<file path="src/rtl/arbiter2_leaf_pkg.sv">
// Shared NoC definitions for the tree merge/split nodes: packet width,
// address field position and the packet type.
package arbiter2_leaf_pkg;

   localparam int PKT_W    = 9;
   localparam int ADDR_MSB = 8;
   localparam int ADDR_LSB = 5;

   typedef logic [PKT_W-1:0]         pkt_t;
   typedef logic [ADDR_MSB-ADDR_LSB:0] addr_t;

   function automatic addr_t pkt_addr(input pkt_t p);
      return p[ADDR_MSB:ADDR_LSB];
   endfunction

   function automatic logic pkt_parity(input pkt_t p);
      return ^p;
   endfunction

endpackage

</file>
<file path="src/rtl/arbiter2_leaf_rr_arb2.sv">
// Two-requester round-robin arbiter. The grant is combinational from req and
// the held priority; priority moves past the winner only when advance is set.
module rr_arb2 (
   input  logic       clk,
   input  logic       reset,
   input  logic [1:0] req,
   input  logic       advance,
   output logic [1:0] gnt
);

   logic       prio_r;
   logic [1:0] gnt_s;

   // Pick the sole requester, or the one named by prio on contention
   always_comb begin
      gnt_s = 2'b00;
      case (req)
         2'b01:   gnt_s = 2'b01;
         2'b10:   gnt_s = 2'b10;
         2'b11:   gnt_s = prio_r ? 2'b10 : 2'b01;
         default: gnt_s = 2'b00;
      endcase
   end

   assign gnt = gnt_s;

   // Hand priority to the other requester after each consumed grant
   always_ff @(posedge clk) begin
      if (reset) begin
         prio_r <= 1'b0;
      end else if (advance && gnt_s[1]) begin
         prio_r <= 1'b0;
      end else if (advance && gnt_s[0]) begin
         prio_r <= 1'b1;
      end else begin
         prio_r <= prio_r;
      end
   end

endmodule

</file>
<file path="src/rtl/arbiter2_leaf.sv">
// Two-child merge node: forwards one packet per cycle to the parent and emits
// a select token naming the child it came from.
module arbiter2_leaf
   import arbiter2_leaf_pkg::*;
(
   input  logic clk,
   input  logic reset,
   input  logic in0_valid,
   output logic in0_ready,
   input  pkt_t in0_data,
   input  logic in1_valid,
   output logic in1_ready,
   input  pkt_t in1_data,
   output logic out_valid,
   input  logic out_ready,
   output pkt_t out_data,
   output logic s_valid,
   input  logic s_ready,
   output logic s_data
);

   logic       accept_s;
   logic       advance_s;
   logic [1:0] req_s;
   logic [1:0] gnt_s;
   logic       out_valid_r;
   pkt_t       out_data_r;
   logic       s_valid_r;
   logic       s_data_r;

   assign req_s = {in1_valid, in0_valid};

   // Packet and token travel together, so both slots must be free or draining
   always_comb begin
      accept_s = 1'b0;
      if (reset) begin
         accept_s = 1'b0;
      end else begin
         accept_s = (!out_valid_r || out_ready) && (!s_valid_r || s_ready);
      end
   end

   assign in0_ready = accept_s && gnt_s[0];
   assign in1_ready = accept_s && gnt_s[1];
   assign advance_s = accept_s && (gnt_s != 2'b00);

   rr_arb2 u_arb (
      .clk     (clk),
      .reset   (reset),
      .req     (req_s),
      .advance (advance_s),
      .gnt     (gnt_s)
   );

   // Load packet and token together; otherwise each slot drains on its own
   always_ff @(posedge clk) begin
      if (reset) begin
         out_valid_r <= 1'b0;
         out_data_r  <= '0;
         s_valid_r   <= 1'b0;
         s_data_r    <= 1'b0;
      end else if (advance_s) begin
         out_valid_r <= 1'b1;
         out_data_r  <= gnt_s[1] ? in1_data : in0_data;
         s_valid_r   <= 1'b1;
         s_data_r    <= gnt_s[1];
      end else begin
         out_valid_r <= out_ready ? 1'b0 : out_valid_r;
         out_data_r  <= out_data_r;
         s_valid_r   <= s_ready ? 1'b0 : s_valid_r;
         s_data_r    <= s_data_r;
      end
   end

   assign out_valid = out_valid_r;
   assign out_data  = out_data_r;
   assign s_valid   = s_valid_r;
   assign s_data    = s_data_r;

endmodule

</file>
<file path="config.mk">
export PLATFORM = ihp-sg13g2
export DESIGN_NAME = arbiter2_leaf
export DESIGN_NICKNAME = d
export VERILOG_FILES = /design/src/rtl/arbiter2_leaf_pkg.sv /design/src/rtl/arbiter2_leaf_rr_arb2.sv /design/src/rtl/arbiter2_leaf.sv
export SDC_FILE = /design/constraint.sdc
export NUM_CORES = 1
export LEC_CHECK = 0
export BUFFER_PORTS_ARGS = -buffer_cell sg13g2_buf_4
export CAP_MARGIN = 20
export CORE_AREA = 18 18 81 84
export DETAILED_ROUTE_END_ITERATION = 10
export DIE_AREA = 0 0 99 102
export MAX_ROUTING_LAYER = Metal4
export SETUP_SLACK_MARGIN = 0.15
export SLEW_MARGIN = 10
export SYNTH_ARGS = -nofsm -noshare
export SYNTH_HDL_FRONTEND = slang
export SYNTH_SLANG_ARGS = --single-unit
</file>
<file path="constraint.sdc">
create_clock -name clk -period 0.8 [get_ports clk]
set_input_delay 0.12 -clock clk [delete_from_list [all_inputs] [get_ports clk]]
set_output_delay 0.12 -clock clk [all_outputs]
set_load 0.02 [all_outputs]
</file>
<file path="ihp-sg13g2_excerpts/config.mk">
# Excerpt of ihp-sg13g2/config.mk
# A value set with ?= is a default, which the design's own settings replace.
export DONT_USE_CELLS += \
sg13g2_lgcp_1 \
sg13g2_sighold \
sg13g2_slgcp_1 \
sg13g2_dfrbp_2
export IO_PLACER_V ?= Metal2
export IO_PLACER_H ?= Metal3
export MIN_ROUTING_LAYER    ?= Metal2
export MAX_ROUTING_LAYER    ?= Metal5
</file>
<file path="ihp-sg13g2_excerpts/tech.lef">
# Excerpt of ihp-sg13g2/lef/sg13g2_tech.lef
LAYER Metal2
  TYPE ROUTING ;
  DIRECTION VERTICAL ;
  PITCH 0.48 ;
  WIDTH 0.20 ;
END Metal2
LAYER Metal3
  TYPE ROUTING ;
  DIRECTION HORIZONTAL ;
  PITCH 0.42 ;
  WIDTH 0.20 ;
END Metal3
LAYER Metal4
  TYPE ROUTING ;
  DIRECTION VERTICAL ;
  PITCH 0.48 ;
  WIDTH 0.20 ;
END Metal4
LAYER Metal5
  TYPE ROUTING ;
  DIRECTION HORIZONTAL ;
  PITCH 0.42 ;
  WIDTH 0.20 ;
END Metal5
# Excerpt of ihp-sg13g2/lef/sg13g2_stdcell.lef
SITE CoreSite
  CLASS CORE ;
  SIZE 0.48 BY 3.78 ;
END CoreSite
</file>
<file path="ihp-sg13g2_excerpts/setRC.tcl">
# Excerpt of ihp-sg13g2/setRC.tcl
# Resistance in kohm and capacitance in pF, per um of wire. Final timing uses extracted values instead.
set_layer_rc -layer Metal2 -resistance 2.53519E-03 -capacitance 1.69121E-04
set_layer_rc -layer Metal3 -resistance 1.54329E-03 -capacitance 1.82832E-04
set_layer_rc -layer Metal4 -resistance 6.31424E-04 -capacitance 1.66454E-04
set_layer_rc -layer Metal5 -resistance 6.84051E-04 -capacitance 8.57431E-05
set_wire_rc -signal -resistance 2.07259E-03 -capacitance 1.73072E-04
set_wire_rc -clock -resistance 2.48603E-03 -capacitance 1.44812E-04
</file>
<file path="ihp-sg13g2_excerpts/cells.lib">
/* An excerpt, not the whole library; the values are those that the flow read. Cells: for some kinds
   of gate, the type with the most total area after synthesis (run 1). Some cells of the worst setup
   path after layout (run 1) are included. Some of that path's arcs have their delay table, with
   only the index points near the path's slews and loads. The other tables are samples, cut to their
   first index points. Everything else is left out. */
/* ihp-sg13g2/lib/sg13g2_stdcell_typ_1p20V_25C.lib */
library (sg13g2_stdcell_typ_1p20V_25C) {
  delay_model : table_lookup;
  capacitive_load_unit (1,pf);
  leakage_power_unit : "1pW";
  time_unit : "1ns";
  voltage_unit : "1V";
  nom_temperature : 25;
  nom_voltage : 1.2;
  operating_conditions (sg13g2_stdcell_typ_1p20V_25C) {
    process : 1;
    temperature : 25;
    voltage : 1.2;
  }
  lu_table_template (TIMING_DELAY_7x7ds1) {
    variable_1 : input_net_transition;
    variable_2 : total_output_net_capacitance;
  }
  power_lut_template (passive_POWER_7x1ds1) {
    variable_1 : input_transition_time;
  }
  cell (sg13g2_a221oi_1) {
    area : 14.5152;
    cell_leakage_power : 157.856;
    pin (Y) {
      direction : "output";
      function : "!((A1*A2)+(B1*B2)+C1)";
    }
    pin (A1) {
      direction : "input";
      capacitance : 0.00296655;
    }
    pin (A2) {
      direction : "input";
      capacitance : 0.00300247;
    }
    pin (B1) {
      direction : "input";
      capacitance : 0.00292453;
    }
    pin (B2) {
      direction : "input";
      capacitance : 0.00302059;
    }
    pin (C1) {
      direction : "input";
      capacitance : 0.0028559;
    }
  }
  cell (sg13g2_buf_8) {
    area : 23.5872;
    pin (X) {
      direction : "output";
      function : "A";
      timing () {
        related_pin : "A";
        timing_sense : positive_unate;
        timing_type : combinational;
        cell_fall (TIMING_DELAY_7x7ds1) {
          index_1 ("0.0186, 0.0966, 0.174");
          index_2 ("0.001, 0.1872");
          values ( \
            "0.0630408, 0.128584", \
            "0.100198, 0.166951", \
            "0.124937, 0.193854" \
          );
        }
      }
    }
    pin (A) {
      direction : "input";
      capacitance : 0.00856578;
    }
  }
  cell (sg13g2_dfrbpq_1) {
    area : 48.9888;
    cell_leakage_power : 510.516;
    pin (Q) {
      direction : "output";
      function : "IQ";
      timing () {
        related_pin : "CLK";
        timing_sense : non_unate;
        timing_type : rising_edge;
        cell_rise (TIMING_DELAY_7x7ds1) {
          index_1 ("0.0186, 0.0966, 0.174");
          index_2 ("0.001, 0.0234");
          values ( \
            "0.156312, 0.221556", \
            "0.193883, 0.259702", \
            "0.219552, 0.28525" \
          );
        }
      }
    }
    pin (CLK) {
      direction : "input";
      capacitance : 0.00276968;
      internal_power () {
        rise_power (passive_POWER_7x1ds1) {
          index_1 ("0.0186, 0.0966");
          values ( \
            "0.0110468, 0.0106605" \
          );
        }
      }
    }
    pin (D) {
      direction : "input";
      capacitance : 0.00141962;
    }
    pin (RESET_B) {
      direction : "input";
      capacitance : 0.00508666;
    }
    ff (IQ,IQN) {
      clear : "RESET_B'";
      clocked_on : "CLK";
      next_state : "D";
    }
  }
  cell (sg13g2_nand2_1) {
    area : 7.2576;
    cell_leakage_power : 81.2456;
    pin (Y) {
      direction : "output";
      function : "!(A*B)";
    }
    pin (A) {
      direction : "input";
      capacitance : 0.00288593;
    }
    pin (B) {
      direction : "input";
      capacitance : 0.00297812;
    }
  }
  cell (sg13g2_nand2_2) {
    area : 10.8864;
    pin (Y) {
      direction : "output";
      function : "!(A*B)";
      timing () {
        related_pin : "A";
        timing_sense : negative_unate;
        timing_type : combinational;
        cell_fall (TIMING_DELAY_7x7ds1) {
          index_1 ("0.0186, 0.0966");
          index_2 ("0.001, 0.0468");
          values ( \
            "0.027759, 0.128487", \
            "0.0486642, 0.169885" \
          );
        }
      }
    }
    pin (A) {
      direction : "input";
      capacitance : 0.00559162;
    }
    pin (B) {
      direction : "input";
      capacitance : 0.00571313;
    }
  }
  cell (sg13g2_nor3_2) {
    area : 16.3296;
    pin (Y) {
      direction : "output";
      function : "!(A+B+C)";
      timing () {
        related_pin : "B";
        timing_sense : negative_unate;
        timing_type : combinational;
        cell_rise (TIMING_DELAY_7x7ds1) {
          index_1 ("0.0186, 0.0966");
          index_2 ("0.001, 0.0468, 0.078");
          values ( \
            "0.0646975, 0.269395, 0.406645", \
            "0.0892436, 0.298488, 0.43628" \
          );
        }
      }
    }
    pin (A) {
      direction : "input";
      capacitance : 0.00575969;
    }
    pin (B) {
      direction : "input";
      capacitance : 0.0057518;
    }
    pin (C) {
      direction : "input";
      capacitance : 0.00557185;
    }
  }
}
</file>
Word level (Yosys, flattened, before mapping)
Cells that the tools add are included.
{"block": "word_totals", "regBits": 13, "latch_bits": 0, "ram_bits": 0, "mem_bits_ro": 0, "inputBits": 24, "output_inout_bits": 14, "elab_cells": 30, "mem_count": 0}
{"block": "op_classes", "add_sub_neg": 0, "mul": 0, "n_div": 0, "magnitude_cmp": 0, "eq_ne": 3, "shifts": 0, "n_mux": 8, "bitwise_logic": 0, "reduce_logical": 14}
{"operator": "two-way mux 9 bit", "n": 1}
{"operator": "logical AND 1 bit", "n": 6}
{"operator": "one-hot mux 2 bit (3 select lines)", "n": 1}
{"operator": "nonzero test 2 bit", "n": 3}
{"operator": "two-way mux 1 bit", "n": 5}
{"operator": "equality test 2 bit, second input constant", "n": 2}
{"operator": "equality test 2 x 1 -> 1 bit, second input constant", "n": 1}
{"operator": "zero test 1 bit", "n": 2}
{"operator": "logical OR 1 bit", "n": 2}
{"operator": "two-way mux 2 bit", "n": 1}
{"operator": "OR reduction 2 bit", "n": 1}

Logic depth before layout (Yosys ltp)
Gate-level depths: netlist (run 1).
{"block": "logic_depth", "ltp_word": 7, "depth_mapped": 6, "mapped_depth_nobuf": 4}

Hierarchy
Synthesis (run 1) repeated with hierarchy kept, for this count alone.
{"block": "unflattened", "cells_unflattened": 66, "hier_area_um2": 1271.9}
{"module": "arbiter2_leaf", "n_inst": 1, "cells_each": 56, "area_each_um2": 1146.7, "seq_area_each_um2": 587.9}
{"module": "rr_arb2", "n_inst": 1, "cells_each": 10, "area_each_um2": 125.2, "seq_area_each_um2": 49.0}

Worst setup path before layout (run 1)
Ideal clock, no wire load.
{"block": "synth_path", "kind": "flip-flop to flip-flop", "from": "register s_valid_r, in the netlist s_valid", "to": "register out_data_r[6], in the netlist out_data[6]", "setup_ns": 0.138, "t_arrival_ns": 0.710, "required_ns": 0.662, "slack_ns": -0.048, "stages_incl_launch_ff": 7, "path_buffers": 2, "period_less_slack_ns": 0.848, "cell_sequence": "dfrbpq_1 nand2b_2 nand4_1 buf_4 buf_8 a21oi_2 a221oi_1"}
{"block": "synth_between", "elab_chain_len": 5}
{"element": "start: declaration", "line": "arbiter2_leaf.sv:28", "source": "logic s_valid_r;"}
{"element": "start signal: assignment", "line": "arbiter2_leaf.sv:70", "source": "s_valid_r <= s_ready ? 1'b0 : s_valid_r;"}
{"element": "zero test 1 bit", "line": "arbiter2_leaf.sv:39", "source": "accept_s = (!out_valid_r || out_ready) && (!s_valid_r || s_ready);"}
{"element": "logical OR 1 bit", "line": "arbiter2_leaf.sv:39"}
{"element": "logical AND 1 bit", "line": "arbiter2_leaf.sv:39"}
{"element": "two-way mux 1 bit", "line": "arbiter2_leaf.sv:36", "source": "if (reset) begin"}
{"element": "logical AND 1 bit", "line": "arbiter2_leaf.sv:45", "source": "assign advance_s = accept_s && (gnt_s != 2'b00);"}
{"element": "end signal: assignment", "line": "arbiter2_leaf.sv:64", "source": "out_data_r <= gnt_s[1] ? in1_data : in0_data;"}
{"element": "end signal: assignment", "line": "arbiter2_leaf.sv:69", "source": "out_data_r <= out_data_r;"}
{"element": "end: declaration", "line": "arbiter2_leaf.sv:27", "source": "pkt_t out_data_r;"}
Every way passes these cells.
A chain may end at the register's enable or synchronous reset.

Worst setup path in the final report (run 1)
{"block": "layout_path", "from": "register u_arb.prio_r", "to": "output in1_ready"}
{"block": "layout_between", "elab_chain_len": 3}
{"element": "start: declaration", "line": "arbiter2_leaf_rr_arb2.sv:11", "source": "logic prio_r;"}
{"element": "start signal: assignment", "line": "arbiter2_leaf_rr_arb2.sv:36", "source": "prio_r <= prio_r;"}
{"element": "two-way mux 2 bit", "line": "arbiter2_leaf_rr_arb2.sv:20", "source": "2'b11: gnt_s = prio_r ? 2'b10 : 2'b01;"}
{"element": "one-hot mux 2 bit (3 select lines)", "line": "arbiter2_leaf_rr_arb2.sv:17", "source": "case (req)"}
{"element": "logical AND 1 bit", "line": "arbiter2_leaf.sv:44", "source": "assign in1_ready = accept_s && gnt_s[1];"}
{"element": "end: declaration", "line": "arbiter2_leaf.sv:12", "source": "output logic in1_ready,"}
Every way passes these cells.

Cells and area after synthesis (run 1), for the excerpt's cell types
{"cell": "dfrbpq_1", "n": 13, "total_area_um2": 636.9}
{"cell": "a221oi_1", "n": 8, "total_area_um2": 116.1}
{"cell": "nand2_1", "n": 12, "total_area_um2": 87.1}
{"cell": "buf_8", "n": 1, "total_area_um2": 23.6}
{"cell": "types not in the excerpt (20)", "n": 44, "total_area_um2": 388.2}
{"cell": "all cells", "n": 78, "total_area_um2": 1251.9}

Slew, load and delay along the final worst setup path (run 1)
With extracted wires. A load is pins plus wire; the timer also models wire resistance, so a delay can differ from the table's value at that load.
{"block": "layout_path_start", "kind": "flip-flop to output port", "launch_clock_arrival_ns": 0.1809}
{"cell": "dfrbpq_1", "arc": "CLK to Q", "edges": "rise to rise", "wire_delay_in_ns": 0.0000, "in_slew_ns": 0.0856, "fanout": 2, "load_cap_pF": 0.0068, "cell_delay_ns": 0.2055, "out_arrival_ns": 0.3864}
{"cell": "nand2b_1", "arc": "A_N to Y", "edges": "rise to rise", "wire_delay_in_ns": 0.0001, "in_slew_ns": 0.0379, "fanout": 2, "load_cap_pF": 0.0105, "cell_delay_ns": 0.0881, "out_arrival_ns": 0.4746}
{"cell": "nand2_2", "arc": "A to Y", "edges": "rise to fall", "wire_delay_in_ns": 0.0001, "in_slew_ns": 0.0553, "fanout": 2, "load_cap_pF": 0.0130, "cell_delay_ns": 0.0663, "out_arrival_ns": 0.5410}
{"cell": "buf_8", "arc": "A to X", "edges": "fall to fall", "wire_delay_in_ns": 0.0001, "in_slew_ns": 0.0542, "fanout": 2, "load_cap_pF": 0.0096, "cell_delay_ns": 0.0831, "out_arrival_ns": 0.6242}
{"cell": "nor3_2", "arc": "B to Y", "edges": "fall to rise", "wire_delay_in_ns": 0.0001, "in_slew_ns": 0.0205, "fanout": 1, "load_cap_pF": 0.0055, "cell_delay_ns": 0.0856, "out_arrival_ns": 0.7098}
{"cell": "buf_4", "arc": "A to X", "edges": "rise to rise", "wire_delay_in_ns": 0.0001, "in_slew_ns": 0.0866, "fanout": 1, "load_cap_pF": 0.0242, "cell_delay_ns": 0.1262, "out_arrival_ns": 0.8361}
{"block": "layout_capture", "t_arrival_ns": 0.8364, "required_ns": 0.6800, "slack_ns": -0.1564}

==> run summary, run 1 <==
### Timing
• 102 ps — worst hold margin
• 175 ps — Slew @ Worst Pin
• 1.20 — final cycle utilization of the critical path
• 1050 MHz — maximum operating frequency
• 0 — pins over their fanout limit
• 0 — Final Hold Vio Count
• -1670 ps — accumulated negative setup slack
• 14 — endpoints failing setup
• true — setup repair after global routing missed its margin
• 9.96 ps — clock skew after layout
• -156 ps — worst setup slack after layout
• 0.930 — max_slew headroom
• 956 ps — Period minus WS final
• 0 — final slew viol count

### CTS
• done — TritonCTS clock tree
• 90 ps — clock transition at the registers of the reported paths
• 13 — number of clock sinks
• 2 — clock buffer depth
• 0 — number of hold buffers added after CTS
• 180 ps — Clk Latency, worst-skew pair
• 1 — maximum level of the CTS H-tree
• buf_2 — CTS root buf
• 3 — number of buffers inserted during clock tree synthesis

### Critical path
• nand2b_1, nand2_2, buf_8, nor3_2, buf_4 — series of cell instances along the critical path
• 840 ps — crit path DAT
• out_data[7]$_SDFFE_PP0P_ — worst reg2reg path endpoint
• 7 — R2R depth
• u_arb.prio_r$_SDFFE_PP0P_ — R2R Path Start
• 680 ps — Req. time, crit path
• dfrbpq_1 — slowest stage cell on the critical path
• -150 ps — Register-to-Register Setup Slack
• 210 ps — Critical Path Max Stage Delay
• register — critical path startpoint category
• reg2out — Setup CP Type
• 2 — maximum fanout count along the critical path
• output port — Critical Path End Type

### Detailed routing
• 0 — Post-route DRC
• 2000 um — Metal2 routed wirelength after detailed routing
• 4.83 — routed vias/inst
• 816 — vias
• 70 um — Metal4 Routed Length
• 0 — Antenna Nets Post-Route
• 4 — drt first pass iters
• 20.9 um — Routed wire per std cell
• 66 — DRC violation total after the first TritonRoute iteration
• 3540 um — Routed WL
• 1470 um — Metal3 wire length

### Worst hold path
• 3 — hold-critical path depth
• out_data[2]$_SDFFE_PP0P_ — Worst Hold Path EP
• in2reg — HP Class
• in1_data[2] — HP Start

### Placement
• 147 — Placed Cells incl. Taps
• -99.0 ps — DP Worst Slack
• 2710 um — post-detailed-placement half-perimeter wirelength
• 2090 um^2 — instance area after placement
• 37 — number of buffers inserted by port buffering
• 0.588 — gpl congestion

### Floorplan
• 38 — Boundary Pins
• 4010 um^2 — Core Region
• 10100 um^2 — area of the die
• 99 um — width of the die
• 0 — number of tap cells added at floorplan
• 102 um — vertical die dimension
• 0.312 — effective utilization at floorplan
• 17 — number of rows in the core area

### Global route
• 0 — final global-route overflow total
• 0 — antenna violations before repair
• 9 — maximum number of pins on one net before global-route repair
• 0.0706 — global-route usage over all layers
• 5640 um — wire length of the first global-routing pass
• 898 — vias in the first global route

### Synthesis
• 13 — number of synthesized register bits
• 16.1 um^2 — Post-Synthesis Mean Instance Area
• 1250 um^2 — Synth Cell Area
• dfrbpq_1 — dominant register cell in the synthesized netlist
• 24 — number of distinct library cells after synthesis
• 0.509 — sequential fraction of the synthesis area
• 1 — Yosys warning count
• 78 — number of standard cells after synthesis

### Cells and area
• 228 — Fillers
• 0 — count of antenna diodes in the layout
• 544 um^2 — total area of multi-input combinational cells
• 651 um^2 — Sequential Area
• 2410 um^2 — finished layout cell area
• 169 — final cell count without fillers
• 194 — number of nets at the end of the flow
• 0.601 — final core utilization
• 92.5% — Area Growth Syn to Fin
• 0.491 — fraction of layout instances using a drive strength above 1

### Job
• 0 — number of max-cap violations

### Status
• setup timing — violated checks
• finished, violations left — outcome

### Power
• 120 nW — static leakage
• 683 nW/um^2 — Pwr per Cell Area
• 1.65 mW — PnR Total Power
• 4760 uV — maximum ir drop on the vdd rail

-- layout by cell type (no fill, tap or decap), drive strengths merged --
cell type  netlist  routed
and4             1       1
nor3             1       1
nand3            1       1
a21oi           12      12
nand2           12      12
or2              1       1
buf              4      82
dfrbpq          13      13
nand2b           3       3
nand4            1       1
a22oi            1       1
tiehi            1      13
inv             12      13
and2             2       2
nand3b           1       1
nor2             1       1
a21o             1       1
a221oi           8       8
o21ai            2       2
-- critical path: cells and delay by family (launching register included) --
family	cells	cell delay (ps)
flip-flops	1	210
AND/OR/NAND/NOR	3	250
buffers and inverters	2	210
-- cell families after synthesis --
kind of cell	count (synthesis)	synth area share
buf+inv	16	0.0957
flops	13	0.509
compound gates	24	0.217
simple gates	24	0.172
other cells	1	0.00580
-- worst max path at each step --
stage               slack, ps                        to  depth (start not counted)                      start
floorplan                 0.1  out_data[6]$_SDFFE_PP0P_                          6     out_valid$_SDFFE_PP0P_
global placement          -60  out_data[1]$_SDFFE_PP0P_                          6                  out_ready
detailed placement       -100  out_data[3]$_SDFFE_PP0P_                          6                  in0_valid
CTS                      -170                 in1_ready                          5  u_arb.prio_r$_SDFFE_PP0P_
global route             -220                 in1_ready                          5  u_arb.prio_r$_SDFFE_PP0P_
finish                   -160                 in1_ready                          5  u_arb.prio_r$_SDFFE_PP0P_
-- where the power goes --
| part | internal, mW | switching, mW |
|---|---|---|
| Combinational | 0.268 | 0.185 |
| Sequential | 0.949 | 0.0216 |
| Clock | 0.0796 | 0.143 |
-- repair_timing --
action / CTS / global route
setup buffers: 16 / 2
pin swaps: 18 / 12
cloned: 0 / 0
endpoints found under the setup margin: 17 / 24
gates resized for setup: 17 / 17
-- layout make-up --
class,instances,share of cell area
inverter,12,0.0271
sequential,13,0.270
multi-input combinational,48,0.226
tie,13,0.0392
clock inverter,1,0.00226
timing repair buffer,79,0.424
clock buffer,3,0.0113
-- routing by layer --
layer / share of wire / vias up / global-route usage
Metal1: - / 447 / -
Metal2: 0.56 / 362 / 0.133
Metal3: 0.42 / 7 / 0.0747
Metal4: 0.020 / 0 / 0.00329
Metal5: 0 / - / -
-- sequential cells by signal, indices dropped and copies added, names as in the netlist --
| name | cells |
|---|---|
| out_data | 9 |
| s_valid | 1 |
| u_arb.prio_r | 1 |
| s_data | 1 |
| out_valid | 1 |
-- cells in the mapped netlist (2+ instances only) --
| master | number | area share |
|---|---|---|
| a21oi_1 | 11 | 0.080 |
| a221oi_1 | 8 | 0.093 |
| and2_1 | 2 | 0.014 |
| dfrbpq_1 | 13 | 0.51 |
| inv_1 | 12 | 0.052 |
| nand2_1 | 12 | 0.070 |
| nand2b_2 | 2 | 0.023 |
| o21ai_1 | 2 | 0.014 |
Note: power is estimated with default switching activity, not from simulation.
==> run 2, diff against run 1 <==
==> constraint.sdc (replaced) <==
create_clock -name clk -period 0.8 [get_ports clk]
set_input_delay 0.12 -clock clk [delete_from_list [all_inputs] [get_ports clk]]
set_output_delay 0.12 -clock clk [all_outputs]
set_load 0.05 [all_outputs]
==> run summary, run 2 (synthesized netlist as in run 1, its figures left out) <==
### Detailed routing
• 0 — Post-route DRC, unchanged
• 38 — DRC violation total after the first TritonRoute iteration, -42%
• 4 — drt first pass iters, unchanged
• 20.5 um — Routed wire per std cell, -2.3%
• 4.72 — routed vias/inst, -2.2%
• 0 — Antenna Nets Post-Route, unchanged
• 3580 um — Routed WL, +1.2%
• 826 — vias, +1.2%

### Cells and area
• 2600 um^2 — finished layout cell area, +8.0%
• 546 um^2 — total area of multi-input combinational cells, +0.33%
• 108% — Area Growth Syn to Fin
• 9 — number of flip-flops in the largest register, unchanged
• buf_1 — most common library cell in the layout ignoring fill and taps
• 0.649 — final core utilization, +0.0480
• 200 — number of nets at the end of the flow, +3.1%
• buf_1, buf_4, buf_8 — commonest cells after routing, fill and taps aside
• 0.486 — fraction of layout instances using a drive strength above 1, -0.00541
• 206 — Fillers, -9.6%
• 0 — count of antenna diodes in the layout, unchanged
• 655 um^2 — Sequential Area, +0.56%

### Floorplan
• 0 — number of tap cells added at floorplan, unchanged
• 0.312 — effective utilization at floorplan, unchanged
• 4010 um^2 — Core Region, unchanged
• 102 um — vertical die dimension, unchanged
• 17 — number of rows in the core area, unchanged
• 10100 um^2 — area of the die, unchanged
• 38 — Boundary Pins, unchanged
• 99 um — width of the die, unchanged

### Critical path
• 2 — maximum fanout count along the critical path, unchanged
• 680 ps — Req. time, crit path, about the same
• simple AND/OR/NAND/NOR gates — CP delay by family, top
• 2 — Bufs and invs on worst path, unchanged
• dfrbpq_1 — slowest stage cell on the critical path
• output port — Critical Path End Type
• register — critical path startpoint category
• 200 ps — Critical Path Max Stage Delay, about the same
• 840 ps — crit path DAT, about the same
• reg2out — Setup CP Type
• nand2b_1, nand2_2, buf_2, nor3_2, buf_8 — series of cell instances along the critical path

### Worst hold path
• in2reg — HP Class

### Timing
• 0.942 — max_slew headroom, +0.0116
• 0 — Final Hold Vio Count, unchanged
• 8.80 ps — clock skew after layout, -1.16 ps
• 959 ps — Period minus WS final, +2.09 ps
• 0 — final slew viol count, unchanged
• 1040 MHz — maximum operating frequency, -0.22%
• -159 ps — worst setup slack after layout, -2.09 ps
• 0 — pins over their fanout limit, unchanged
• 1.20 — final cycle utilization of the critical path, +0.00261
• 146 ps — Slew @ Worst Pin, -29.1 ps
• 13 — endpoints failing setup, -1
• true — setup repair after global routing missed its margin

### Power
• 687 nW/um^2 — Pwr per Cell Area, +0.54%
• 8890 uV — maximum ir drop on the vdd rail, +87%
• 115 nW — static leakage, -4.0%

### Global route
• 0 — antenna violations before repair, unchanged
• 0 — final global-route overflow total, unchanged
• 0.0701 — global-route usage over all layers, -0.000432
• 5510 um — wire length of the first global-routing pass, -2.3%
• 8 — maximum number of pins on one net before global-route repair, -1
• 837 — vias in the first global route, -6.8%

### Placement
• 0.610 — gpl congestion, +3.8%
• 2800 um — post-detailed-placement half-perimeter wirelength, +3.2%
• 37 — number of buffers inserted by port buffering, unchanged
• 2090 um^2 — instance area after placement, unchanged

### CTS
• 0 — number of hold buffers added after CTS, unchanged
• buf_2 — CTS root buf
• 13 — number of clock sinks, unchanged
• done — TritonCTS clock tree
• 1 — maximum level of the CTS H-tree, unchanged
• 80 ps — clock transition at the registers of the reported paths, about the same
• 2 — clock buffer depth, unchanged
• 3 — number of buffers inserted during clock tree synthesis, unchanged
• 180 ps — Clk Latency, worst-skew pair, about the same

### Job
• 0 — number of max-cap violations, unchanged

### Status
• setup timing — violated checks
• finished, violations left — outcome

## run 2: cell types whose count changed in the layout (fill, tap and decap cells not counted), sizes merged
cell	delta
buf	+6
## run 2: timing repair
item | CTS | global route
endpoints found under the setup margin | 22 | 27
setup buffers | 19 | 3
resized for setup | 26 | 25
pin swaps | 10 | 3
## run 2: metal layers
| layer | global-route usage | vias up | routed length [um] |
|---|---|---|---|
| Metal5 | - | - | 0 |
| Metal4 | 0 | 0 | 97 |
| Metal3 | 0.0702 | 19 | 1410 |
| Metal2 | 0.140 | 346 | 2070 |
| Metal1 | - | 461 | - |
## run 2: cell type report
cell class / instances / area share
Inverter: 12 / 0.0251
Clock buffer: 3 / 0.0105
Sequential cell: 13 / 0.252
Timing Repair Buffer: 85 / 0.464
Tie cell: 13 / 0.0363
Clock inverter: 1 / 0.00209
Multi-Input combinational cell: 48 / 0.210
## run 2: path summary, 6_finish.rpt
check                                          startpoint                        to  slack, ps  depth (start not counted)
worst min register to register        s_data$_SDFFE_PP0P_       s_data$_SDFFE_PP0P_        330                          2
worst max register to register       s_valid$_SDFFE_PP0P_  out_data[7]$_SDFFE_PP0P_       -130                          7
worst max-delay path            u_arb.prio_r$_SDFFE_PP0P_                 in1_ready       -160                          5
worst min-delay path                          in1_data[6]  out_data[6]$_SDFFE_PP0P_        110                          3
## run 2: tightest hold or removal path, delay by kind of cell
kind	cells	cell delay (ps)
and+or+nand+nor	1	30
buffers and inverters	1	60
AOI/OAI and AO/OA	1	50
## run 2: through the flow
stage	worst slack [ps]	instances	total power, mW	setup TNS [ps]	hold slack [ps]
CTS	-170	172	1.71	-1340	96.5
floorplan	-60.4	90	1.20	-431	176
global route	-233	175	1.87	-2540	82.4
detailed placement	-80.6	149	1.41	-582	302
global placement	-58.0	149	1.40	-439	298
finish	-159	175	1.79	-1560	111
## run 2: power breakdown
part | switching [mW] | internal [mW]
sequential | 0.0276 | 0.953
combinational | 0.256 | 0.337
clock | 0.135 | 0.0793
==> run 3, diff against run 2 <==
==> constraint.sdc (replaced) <==
create_clock -name clk -period 0.8 [get_ports clk]
set_input_delay 0.08 -clock clk [delete_from_list [all_inputs] [get_ports clk]]
set_output_delay 0.08 -clock clk [all_outputs]
set_load 0.05 [all_outputs]
==> run summary, run 3 (synthesized netlist as in run 1, its figures left out) <==
### Critical path
• nand2b_2, buf_2, and2_1, and4_2, buf_8 — series of cell instances along the critical path
• simple AND/OR/NAND/NOR gates — CP delay by family, top
• 2 — Bufs and invs on worst path, unchanged
• 3 — maximum fanout count along the critical path, +1
• 860 ps — crit path DAT, +20 ps
• dfrbpq_2 — slowest stage cell on the critical path
• register — critical path startpoint category
• 210 ps — Critical Path Max Stage Delay, about the same
• output port — Critical Path End Type
• 720 ps — Req. time, crit path, +40 ps
• reg2out — Setup CP Type

### Global route
• 0.0671 — global-route usage over all layers, -0.00302
• 0 — final global-route overflow total, unchanged
• 838 — vias in the first global route, +0.12%
• 5400 um — wire length of the first global-routing pass, -2.0%
• 9 — maximum number of pins on one net before global-route repair, +1
• 0 — antenna violations before repair, unchanged

### Job
• 0 — number of max-cap violations, unchanged

### Timing
• 14 — endpoints failing setup, +1
• 176 ps — Slew @ Worst Pin, +29.8 ps
• 940 ps — Period minus WS final, -18.6 ps
• 1.17 — final cycle utilization of the critical path, -0.0233
• 0 — final slew viol count, unchanged
• 1060 MHz — maximum operating frequency, +2.0%
• 0 — pins over their fanout limit, unchanged
• 0 — Final Hold Vio Count, unchanged
• 0.930 — max_slew headroom, -0.0119
• 12.7 ps — clock skew after layout, +3.88 ps
• -140 ps — worst setup slack after layout, +18.6 ps
• true — setup repair after global routing missed its margin

### CTS
• buf_2 — CTS root buf
• 3 — number of buffers inserted during clock tree synthesis, unchanged
• 1 — maximum level of the CTS H-tree, unchanged
• 0 — number of hold buffers added after CTS, unchanged
• done — TritonCTS clock tree
• 180 ps — Clk Latency, worst-skew pair, about the same
• 2 — clock buffer depth, unchanged
• 13 — number of clock sinks, unchanged
• 90 ps — clock transition at the registers of the reported paths, about the same

### Placement
• 0.647 — gpl congestion, +6.1%
• 37 — number of buffers inserted by port buffering, unchanged
• 2710 um — post-detailed-placement half-perimeter wirelength, -3.3%

### Status
• setup timing — violated checks
• finished, violations left — outcome

### Power
• 1.70 mW — PnR Total Power, -5.1%
• 717 nW/um^2 — Pwr per Cell Area, +4.4%
• 4920 uV — maximum ir drop on the vdd rail, -45%
• 120 nW — static leakage, +4.7%

### Cells and area
• buf_4 — most common library cell in the layout ignoring fill and taps
• 0 — count of antenna diodes in the layout, unchanged
• 0.500 — fraction of layout instances using a drive strength above 1, +0.0143
• 9 — number of flip-flops in the largest register, unchanged
• 187 — number of nets at the end of the flow, -6.5%
• 89.0% — Area Growth Syn to Fin
• buf_4, buf_1, inv_1, tiehi, buf_8 — commonest cells after routing, fill and taps aside
• 0.590 — final core utilization, -0.0588

### Detailed routing
• 0 — Antenna Nets Post-Route, unchanged
• 4 — drt first pass iters, unchanged
• 20.7 um — Routed wire per std cell, +0.96%
• 767 — vias, -7.1%
• 0 — Post-route DRC, unchanged
• 4.73 — routed vias/inst, +0.31%
• 3350 um — Routed WL, -6.5%
• 58 — DRC violation total after the first TritonRoute iteration, +53%

### Floorplan
• 0 — number of tap cells added at floorplan, unchanged
• 10100 um^2 — area of the die, unchanged
• 102 um — vertical die dimension, unchanged
• 17 — number of rows in the core area, unchanged
• 4010 um^2 — Core Region, unchanged
• 99 um — width of the die, unchanged
• 38 — Boundary Pins, unchanged
• 0.312 — effective utilization at floorplan, unchanged

### Worst hold path
• in2reg — HP Class

[run 3: cell types whose count changed in the layout (fill, tap and decap cells not counted), sizes merged]
| cell | before | now |
|---|---|---|
| buf | 88 | 75 |
[run 3: path summary, 6_finish.rpt]
path | cells after the start | slack [ps] | to | start
setup / recovery | 5 | -140 | in0_ready | out_valid$_SDFFE_PP0P_
hold / removal | 3 | 60 | out_data[5]$_SDFFE_PP0P_ | in1_data[5]
setup reg to reg | 7 | -110 | out_data[0]$_SDFFE_PP0P_ | out_valid$_SDFFE_PP0P_
hold reg to reg | 2 | 320 | out_data[1]$_SDFFE_PP0P_ | out_data[1]$_SDFFE_PP0P_
[run 3: power by group]
| group | internal [mW] | switching (mW) |
|---|---|---|
| Clock | 0.0797 | 0.146 |
| Sequential | 0.944 | 0.0198 |
| Combinational | 0.262 | 0.246 |
[run 3: timing repair]
item                       4_1_cts  5_1_grt
setup endpoints to repair       17       22
cloned                           0        0
pin swaps                       10       12
setup buffers                    9        2
resized for setup               20       16
[run 3: layout make-up]
| class | count | area (um^2) |
|---|---|---|
| multi-input cells | 48 | 568 |
| inverters | 12 | 65.3 |
| clock buffers | 3 | 27.2 |
| fillers | 232 | 1640 |
| repair buffers | 72 | 962 |
| flip-flops and latches | 13 | 644 |
| tie cells | 13 | 94.3 |
| clock inverters | 1 | 5.44 |
[run 3: through the flow]
step                TNS [ps]  hold slack [ps]  instance area (um^2)  worst slack, ps  instances
floorplan               -448              136                  1370            -60.4         90
global placement        -244              261                  2060            -45.1        147
detailed placement      -317              260                  2060            -57.0        147
CTS                    -1100             59.5                  2290             -132        160
global route           -2050             59.1                  2370             -193        162
finish                 -1150             60.7                  2370             -140        162
[run 3: worst min-delay path, delay by kind of cell]
| kind | cells | cell delay [ps] |
|---|---|---|
| compound gates | 1 | 60 |
| buf+inv | 1 | 60 |
| simple gates | 1 | 20 |
[run 3: metal layers]
layer / GRT usage / wire [um]
Metal5: - / 0
Metal4: 0 / 50
Metal3: 0.0740 / 1450
Metal2: 0.126 / 1840
